==> src/rtl/qam16_pkg.sv <==
// Shared QAM-16 definitions: constellation levels, Gray mapping and rail slicer.
package qam16_pkg;

  localparam int SAMP_W = 15;

  typedef logic signed [2:0]        qam_lvl_t;
  typedef logic signed [SAMP_W-1:0] samp_t;

  localparam qam_lvl_t LVL_M3 = 3'b101;  // -3
  localparam qam_lvl_t LVL_M1 = 3'b111;  // -1
  localparam qam_lvl_t LVL_P1 = 3'b001;  // +1
  localparam qam_lvl_t LVL_P3 = 3'b011;  // +3

  // One sliced symbol: I and Q levels.
  typedef struct packed {
    qam_lvl_t i;
    qam_lvl_t q;
  } qam_sym_t;

  typedef enum logic {
    ST_IDLE  = 1'b0,
    ST_TRACK = 1'b1
  } trk_state_t;

  // Gray code per rail; adjacent levels differ in one bit.
  function automatic logic [1:0] gray2(input qam_lvl_t lvl);
    logic [1:0] g;
    case (lvl)
      LVL_M3:  g = 2'b00;
      LVL_M1:  g = 2'b01;
      LVL_P1:  g = 2'b11;
      default: g = 2'b10;
    endcase
    return g;
  endfunction

  // Decide the nearest level; zero goes to +1, +/-thresh go to the outer levels.
  function automatic qam_lvl_t slice_lvl(input samp_t v, input int thresh);
    int x;
    qam_lvl_t l;
    x = int'(v);
    if (x >= thresh)      l = LVL_P3;
    else if (x >= 0)      l = LVL_P1;
    else if (x > -thresh) l = LVL_M1;
    else                  l = LVL_M3;
    return l;
  endfunction

endpackage

==> src/rtl/qam16_sym_fifo.sv <==
// Small synchronous FIFO for demapped symbols; show-ahead output, push+pop
// allowed together even when full.
module qam16_sym_fifo #(
  parameter int DEPTH = 4,
  parameter int WIDTH = 4
) (
  input  logic             clk_i,
  input  logic             rst_i,
  input  logic             push_i,
  input  logic [WIDTH-1:0] din_i,
  input  logic             pop_i,
  output logic [WIDTH-1:0] dout_o,
  output logic             full_o,
  output logic             empty_o
);

  localparam int AW = (DEPTH > 1) ? $clog2(DEPTH) : 1;

  logic [WIDTH-1:0] mem_q [DEPTH];
  logic [AW-1:0]    wr_ptr_q, rd_ptr_q;
  logic [AW:0]      cnt_q, cnt_d;
  logic             wr_en, rd_en;

  assign full_o  = (cnt_q == (AW+1)'(DEPTH));
  assign empty_o = (cnt_q == '0);
  // A full FIFO still accepts a push when the head leaves in the same cycle.
  assign wr_en   = push_i && (!full_o || pop_i);
  assign rd_en   = pop_i && !empty_o;
  // Head is forced to zero when empty so the output never shows stale storage.
  assign dout_o  = empty_o ? '0 : mem_q[rd_ptr_q];

  // Occupancy next-state.
  always_comb begin
    cnt_d = cnt_q;
    case ({wr_en, rd_en})
      2'b10:   cnt_d = cnt_q + 1'b1;
      2'b01:   cnt_d = cnt_q - 1'b1;
      default: cnt_d = cnt_q;
    endcase
  end

  // Pointers and count; reset simply forgets any queued entries.
  always_ff @(posedge clk_i) begin
    if (rst_i) begin
      wr_ptr_q <= '0;
      rd_ptr_q <= '0;
      cnt_q    <= '0;
    end else begin
      cnt_q <= cnt_d;
      if (wr_en) wr_ptr_q <= wr_ptr_q + 1'b1;
      if (rd_en) rd_ptr_q <= rd_ptr_q + 1'b1;
    end
  end

  // Storage, no reset needed since pointers define validity.
  always_ff @(posedge clk_i) begin
    if (wr_en) mem_q[wr_ptr_q] <= din_i;
  end

endmodule

==> src/rtl/qam16_demod_slicer.sv <==
// QAM-16 receive slicer: symbol timing tracker, I/Q slicer, Gray demapper and
// output nibble FIFO.
module qam16_demod_slicer
  import qam16_pkg::*;
#(
  parameter int SPS        = 8,
  parameter int PHASE      = 4,
  parameter int THRESH     = 4096,
  parameter int FIFO_DEPTH = 4,
  parameter int GAP_MAX    = 16
) (
  input  logic                     axi_clk,
  input  logic                     axi_rst,
  input  logic                     filt_valid,
  input  logic signed [SAMP_W-1:0] filt_i,
  input  logic signed [SAMP_W-1:0] filt_q,
  output logic                     dout_valid,
  output logic [3:0]               dout,
  input  logic                     dout_ready,
  output logic signed [2:0]        mod_i,
  output logic signed [2:0]        mod_q,
  output logic                     locked,
  output logic                     overflow,
  output logic [15:0]              sym_cnt
);

  localparam int PH_W  = (SPS > 1) ? $clog2(SPS) : 1;
  localparam int GAP_W = $clog2(GAP_MAX + 1);

  trk_state_t       state_q, state_d;
  logic [PH_W-1:0]  phase_q, phase_d, cur_ph;
  logic [GAP_W-1:0] gap_q, gap_d;
  logic             slice_en;

  qam_sym_t         sym_q;
  logic [3:0]       nib_q;
  logic             push_q;
  logic [15:0]      sym_cnt_q;
  logic             ovf_q;

  qam_sym_t         sym_d;
  logic             fifo_full, fifo_empty, pop;

  // Tracker next-state: the first valid sample seen in IDLE is phase 0, so the
  // effective phase in IDLE is zero regardless of the (cleared) counter.
  always_comb begin
    state_d  = state_q;
    phase_d  = phase_q;
    gap_d    = gap_q;
    slice_en = 1'b0;
    cur_ph   = (state_q == ST_TRACK) ? phase_q : '0;
    if (filt_valid) begin
      state_d  = ST_TRACK;
      gap_d    = '0;
      slice_en = (cur_ph == PH_W'(PHASE));
      phase_d  = (cur_ph == PH_W'(SPS - 1)) ? '0 : cur_ph + 1'b1;
    end else if (state_q == ST_TRACK) begin
      if (gap_q == GAP_W'(GAP_MAX - 1)) begin
        state_d = ST_IDLE;
        phase_d = '0;
        gap_d   = '0;
      end else begin
        gap_d = gap_q + 1'b1;
      end
    end
  end

  // Tracker state register.
  always_ff @(posedge axi_clk) begin
    if (axi_rst) begin
      state_q <= ST_IDLE;
      phase_q <= '0;
      gap_q   <= '0;
    end else begin
      state_q <= state_d;
      phase_q <= phase_d;
      gap_q   <= gap_d;
    end
  end

  // Slicer decisions on the current sample.
  always_comb begin
    sym_d.i = slice_lvl(filt_i, THRESH);
    sym_d.q = slice_lvl(filt_q, THRESH);
  end

  // Register the sliced symbol, its nibble and a push strobe one cycle later;
  // a push into a full FIFO with no pop loses the symbol and latches overflow.
  always_ff @(posedge axi_clk) begin
    if (axi_rst) begin
      sym_q     <= '0;
      nib_q     <= '0;
      push_q    <= 1'b0;
      sym_cnt_q <= '0;
      ovf_q     <= 1'b0;
    end else begin
      push_q <= slice_en;
      if (slice_en) begin
        sym_q     <= sym_d;
        nib_q     <= {gray2(sym_d.i), gray2(sym_d.q)};
        sym_cnt_q <= sym_cnt_q + 16'd1;
      end
      if (push_q && fifo_full && !pop) ovf_q <= 1'b1;
    end
  end

  assign pop = dout_valid && dout_ready;

  qam16_sym_fifo #(
    .DEPTH (FIFO_DEPTH),
    .WIDTH (4)
  ) u_fifo (
    .clk_i   (axi_clk),
    .rst_i   (axi_rst),
    .push_i  (push_q),
    .din_i   (nib_q),
    .pop_i   (pop),
    .dout_o  (dout),
    .full_o  (fifo_full),
    .empty_o (fifo_empty)
  );

  assign dout_valid = !fifo_empty;
  assign mod_i      = sym_q.i;
  assign mod_q      = sym_q.q;
  assign locked     = (state_q == ST_TRACK);
  assign overflow   = ovf_q;
  assign sym_cnt    = sym_cnt_q;

endmodule

==> config.mk <==
export PLATFORM = asap7
export DESIGN_NAME = qam16_demod_slicer
export DESIGN_NICKNAME = d
export VERILOG_FILES = /design/src/rtl/qam16_pkg.sv /design/src/rtl/qam16_sym_fifo.sv /design/src/rtl/qam16_demod_slicer.sv
export SDC_FILE = /design/constraint.sdc
export NUM_CORES = 1
export LEC_CHECK = 0
export BUFFER_PORTS_ARGS = -buffer_cell BUFx2_ASAP7_75t_R
export CAP_MARGIN = 30
export CORE_ASPECT_RATIO = 2
export CORE_UTILIZATION = 56
export CORNER = BC
export CTS_CLUSTER_SIZE = 8
export DETAILED_ROUTE_END_ITERATION = 16
export GPL_ROUTABILITY_DRIVEN = 0
export PLACE_DENSITY = 0.81
export SYNTH_ARGS = -nofsm -noshare
export SYNTH_HDL_FRONTEND = slang
export SYNTH_SLANG_ARGS = --single-unit
export TNS_END_PERCENT = 100
==> constraint.sdc <==
# times in ps, capacitances in fF
create_clock -name axi_clk -period 240 [get_ports axi_clk]
set_clock_uncertainty 5 [all_clocks]
set_input_delay 36 -clock axi_clk [delete_from_list [all_inputs] [get_ports axi_clk]]
set_output_delay 36 -clock axi_clk [all_outputs]
set_load 5 [all_outputs]
==> results_dict.tcl, run 1 <==
set metrics [dict create \
    cp-end-kind "primary output" \
    arrival_ps 185 \
    antenna_left 0 \
    cap_violations 0 \
    first_iter_violations 54 \
    final_util_pct 68.3 \
    synth_area_leaders "DFFHQNx1 41%, NAND2x1 7.3%, OA21x2 6.4%, INVx1 5.7%, AND3x1 4.9%" \
    firstDrtPassIters 4 \
    start_util_pct 57.5 \
    hold_viol 0 \
    placedInstanceArea_um2 49.6 \
    drive_above_1_share_pct 37.2 \
    worstSetupPathDepth 4 \
    dr_wl_m3_um 439 \
    area_delta_synth_final_pct 18.7 \
    powerDensity_mw_per_mm2 13400 \
    viasPerCell 6.23 \
    design.die.area_um2 118 \
    final_cell_mix "65 x BUFx2, 60 x DFFHQNx1, 56 x INVx1" \
    clk_pin_slew_worst_paths_ps 15 \
    synth-seq-cells 61 \
    numPortBuffers 62 \
    synth_largest_area_cell "DFFHQNx1" \
    layout.nets 444 \
    path_max_fanout 16 \
    wl_per_cell_um 1.58 \
    setup_viol 0 \
    layout_min_cycle_time_ps 226 \
    final_common_cell "BUFx2" \
    grt_max_degree 20 \
    p_leak_nw 33.2 \
    peakVddDrop_mv 3.32 \
    num_vias 3140 \
    rows 45 \
    ys_types 28 \
    startpoint_type "register" \
    critPathTopFamily "flip-flops" \
    cts_root_buf "BUFx4" \
    finalSetupTns_ps 0 \
    layout_setup_ws_ps 14.2 \
    grt_pass1_vias 3302 \
    total_power_mw 0.687 \
    max-clock-path-buffers 2 \
    yosys_warnings 1 \
    worst_pin_slew_ps 92.0 \
    dp_hpwl_um 632 \
    critical_path_class "register to primary output" \
    reg2regPathDepth 4 \
    track_usage_pct 8.79 \
    cts_tree "done" \
    postCtsSetupRepairBufs 0 \
    wl_m4_um 52 \
    clock.fmax_mhz 4430 \
    cp.buffers_inverters 1 \
    syn_nets 380 \
    m2_length_um 249 \
    status "finished clean" \
    seq_area_frac_synth_pct 41.3 \
    hold_class "primary input to register" \
    cts_buffers 9 \
    slew_violations 0 \
    cp_slowest_stage_delay_ps 65 \
    diodes 0 \
    clk_latency_ps 45 \
    rsz0062_at_grt "false" \
    clock-sinks 61 \
    grt_pass1_wl_um 1330 \
    synth.avg_cell_area_um2 0.124 \
    wirelength_um 798 \
    finish.instance_area_um2 51.1 \
    worstPathCellList "NAND2x1, OA211x2, OA21x2, BUFx2" \
    period_share_pct 94.1 \
    synth_top_area_share_pct 41.3 \
    dp_slack_ps 15.0 \
    drc 0 \
    syn_area_um2 43.0 \
    fp.dieH_um 14.4 \
    crit_path_top_delay_cell "DFFHQNx2" \
    overflow 0 \
    hold_depth 3 \
    slew_headroom_pct 71.2 \
    core_area_um2 74.8 \
    pin_count 63 \
    htree_levels 3 \
    die_w_um 8.20 \
    synth_cells 346 \
    cp.required_ps 199 \
]
==> worst min-delay path: cells and delay by family <==
kind,cells,cell delay (ps)
buf+inv,1,13
simple gates,1,12
compound gates,1,9
==> registers in the layout (all words and copies together), names as in the netlist, named ones only <==
signal           count
sym_cnt             16
u_fifo.mem_q        16
gap_q                5
nib_q                4
mod_i                3
phase_q              3
u_fifo.cnt_q         3
mod_q                2
u_fifo.rd_ptr_q      2
u_fifo.wr_ptr_q      2
locked               1
overflow             1
push_q               1
==> final cells by class <==
class	count	area [um2]
timing repair buffer	71	5.31
inverter	57	2.51
fill	443	23.7
clock buffer	14	1.37
sequential	61	17.8
clock inverter	1	0.0729
tap	90	2.62
multi-input combinational	210	21.4
==> cells in the mapped netlist, drive strengths merged <==
cell and count:
AND2 12, AND3 24, AND4 2, AND5 2
AO21 6, AO221 1, AO32 3, AOI21 10
AOI211 1, AOI221 1, BUF 18, DFFHQN 61
INV 57, NAND2 36, NAND3 1, NOR2 10
NOR3 2, OA21 27, OA211 15, OAI21 5
OR2 3, OR3 18, OR4 13, OR5 9
XNOR2 7, XOR2 2
==> through the flow <==
step / hold WS, ps / instances
2_1_floorplan: 31.5 / 346
3_3_place_gp: 32.3 / 489
3_5_place_dp: 32.7 / 489
4_1_cts: 6.01 / 504
5_1_grt: 6.49 / 504
6_report: 7.85 / 504
==> what timing repair did <==
| item | in CTS | in global routing |
|---|---|---|
| hold buffers | 0 | 0 |
| setup endpoints to repair | 4 | 0 |
| gates resized for setup | 1 | 0 |
==> path summary, 6_finish.rpt <==
path	from	endpoint	slack (ps)
worst max-delay path	register	dout[0]	14
worst min-delay path	filt_q[14]	mod_q[2]$_SDFFE_PP0P_	8
worst max register to register	phase_q[2]$_SDFFE_PP0P_	sym_cnt[13]$_SDFFE_PP0P_	33
worst min register to register	u_fifo.mem_q[0][0]$_DFFE_PP_	u_fifo.mem_q[0][0]$_DFFE_PP_	33
==> layer usage <==
layer	GRT usage, %	vias up	part of all wire [%]
M2	14.3	1667	31
M4	3.56	50	6.5
M7	0	-	0
M3	19.9	127	55
M6	0	0	0
M5	4.95	0	7.1
M1	-	1296	-
==> where the power goes <==
group / internal (mW) / switching (mW) / total [mW]
clock: 0.127 / 0.133 / 0.260
combinational: 0.0204 / 0.0190 / 0.0394
sequential: 0.386 / 0.00212 / 0.388
==> kinds of logic after synthesis <==
group	count (synthesis)	synth area share, %
AO/OA/AOI/OAI	69	17.8
AND/OR/NAND/NOR	132	28.6
buffers and inverters	75	8.91
XOR/XNOR	9	3.35
flip-flops	61	41.3
Note: power is estimated with default switching activity, not from simulation.
==> run 2, diff against run 1 <==
--- a/config.mk
+++ b/config.mk
@@ -8,12 +8,12 @@
 export BUFFER_PORTS_ARGS = -buffer_cell BUFx2_ASAP7_75t_R
 export CAP_MARGIN = 30
 export CORE_ASPECT_RATIO = 2
-export CORE_UTILIZATION = 56
+export CORE_UTILIZATION = 60
 export CORNER = BC
 export CTS_CLUSTER_SIZE = 8
 export DETAILED_ROUTE_END_ITERATION = 16
 export GPL_ROUTABILITY_DRIVEN = 0
-export PLACE_DENSITY = 0.81
+export PLACE_DENSITY = 0.86
 export SYNTH_ARGS = -nofsm -noshare
 export SYNTH_HDL_FRONTEND = slang
 export SYNTH_SLANG_ARGS = --single-unit
==> constraint.sdc (replaced) <==
# times in ps, capacitances in fF
create_clock -name axi_clk -period 290 [get_ports axi_clk]
set_clock_uncertainty 5 [all_clocks]
set_input_delay 43.5 -clock axi_clk [delete_from_list [all_inputs] [get_ports axi_clk]]
set_output_delay 43.5 -clock axi_clk [all_outputs]
set_load 5 [all_outputs]
==> run 2 against run 1 <==
  * Design area down 0.40%
  * Sequential power down 17%
  * Wire length down 5.6%
  * Critical path depth unchanged
  * Via count down 1.8%
  * Die area down 5.4%
  * Critical path type unchanged
  * Largest cell class unchanged
  * Largest power group unchanged
  * Highest routed layer unchanged
==> results_dict.tcl, run 2 (same netlist as run 1, synthesis figures left out) <==
set metrics [dict create \
    nFillCells 364 \
    multi_input_area_um2 21.4 \
    diodes 0 \
    hold_viol 0 \
    overflow 0 \
    drive_above_1_share_pct 36.2 \
    die_w_um 7.99 \
    postCtsSetupRepairBufs 0 \
    cts_tree "done" \
    grt_max_degree 25 \
    design.die.area_um2 112 \
    hold_class "primary input to register" \
    start_util_pct 61.0 \
    core_area_um2 70.6 \
    layout.nets 438 \
    cts-resized-gates 0 \
    startpoint_type "register" \
    clk_pin_slew_worst_paths_ps 15 \
    track_usage_pct 8.79 \
    dp_hpwl_um 592 \
    slew_violations 0 \
    wl_per_cell_um 1.52 \
    max-clock-path-buffers 2 \
    rsz0062_at_grt "false" \
    peakVddDrop_mv 2.99 \
    setup_viol 0 \
    seq_area_um2 17.8 \
    critical_path_class "register to primary output" \
    finalSetupTns_ps 0 \
    path_max_fanout 9 \
    numPortBuffers 62 \
    pin_count 63 \
    cts_root_buf "BUFx4" \
    first_iter_violations 62 \
    firstDrtPassIters 3 \
    area_delta_synth_final_pct 18.3 \
    hold_slack_ps 14.3 \
    powerDensity_mw_per_mm2 12000 \
    cp.required_ps 242 \
    grt_pass1_wl_um 1290 \
    layout_setup_ws_ps 41.3 \
    clk_latency_ps 46 \
    num_vias 3082 \
    htree_levels 3 \
    postCtsHoldBufs 0 \
    viasPerCell 6.20 \
    clock-sinks 61 \
    wirelength_um 753 \
    clock.fmax_mhz 4020 \
    grt_pass1_vias 3071 \
    drc 0 \
    arrival_ps 200 \
    layout_min_cycle_time_ps 249 \
    final_cell_mix "63 x BUFx2, 61 x DFFHQNx1, 56 x INVx1" \
    final_common_cell "BUFx2" \
    period_share_pct 85.7 \
    p_leak_nw 32.9 \
    finish.instance_area_um2 50.9 \
    status "finished clean" \
    cts_buffers 9 \
    worst_pin_slew_ps 111 \
    fp.dieH_um 14.0 \
    cp-end-kind "primary output" \
    dp_slack_ps 22.8 \
    slew_headroom_pct 65.2 \
    rows 44 \
    antenna_left 0 \
    placedInstanceArea_um2 49.0 \
    cap_violations 0 \
]
==> run 2: per-stage QoR <==
step,power [mW],utilization (%),instances
2_1_floorplan,0.349,-,346
3_3_place_gp,0.362,69.5,481
3_5_place_dp,0.362,69.5,481
4_1_cts,0.614,72.1,497
5_1_grt,0.625,72.1,497
6_report,0.612,72.1,497
==> run 2: worst max-delay path: stages (launching register included) <==
cell and delay (ps):
DFFHQNx1 59, AND2x2 29, NAND2x1 24, OA21x2 21, BUFx2 19
==> run 2: routing by layer <==
layer	part of all wire (%)	wire [um]	GRT usage, %	up-vias
M7	0	0	0	-
M6	0	0	0	0
M5	3.1	23	3.41	0
M4	10	79	4.83	30
M3	51	381	18.0	169
M2	36	268	16.6	1598
M1	-	-	-	1285
==> run 2: cell type report <==
class	count	area share, %
multi-input cells	210	42.1
inverters	57	4.93
clock inverters	2	0.287
well taps	88	5.04
clock buffers	14	3.32
repair buffers	65	9.40
flip-flops and latches	61	35.0
==> run 2: final timing paths <==
path / from / endpoint / slack (ps) / cells after the start
max: u_fifo.cnt_q[1]$_SDFFE_PP0P_ / dout[1] / 41 / 4
min: filt_q[14] / mod_q[2]$_SDFFE_PP0P_ / 14 / 3
max reg2reg: phase_q[0]$_SDFFE_PP0P_ / sym_cnt[13]$_SDFFE_PP0P_ / 43 / 5
min reg2reg: u_fifo.mem_q[0][0]$_DFFE_PP_ / u_fifo.mem_q[0][0]$_DFFE_PP_ / 32 / 1
==> run 2: power breakdown <==
part	total, mW	switching [mW]	internal (mW)
registers	0.321	0.00217	0.319
clock network	0.261	0.117	0.144
logic	0.0303	0.0147	0.0155
total	0.612	0.133	0.479
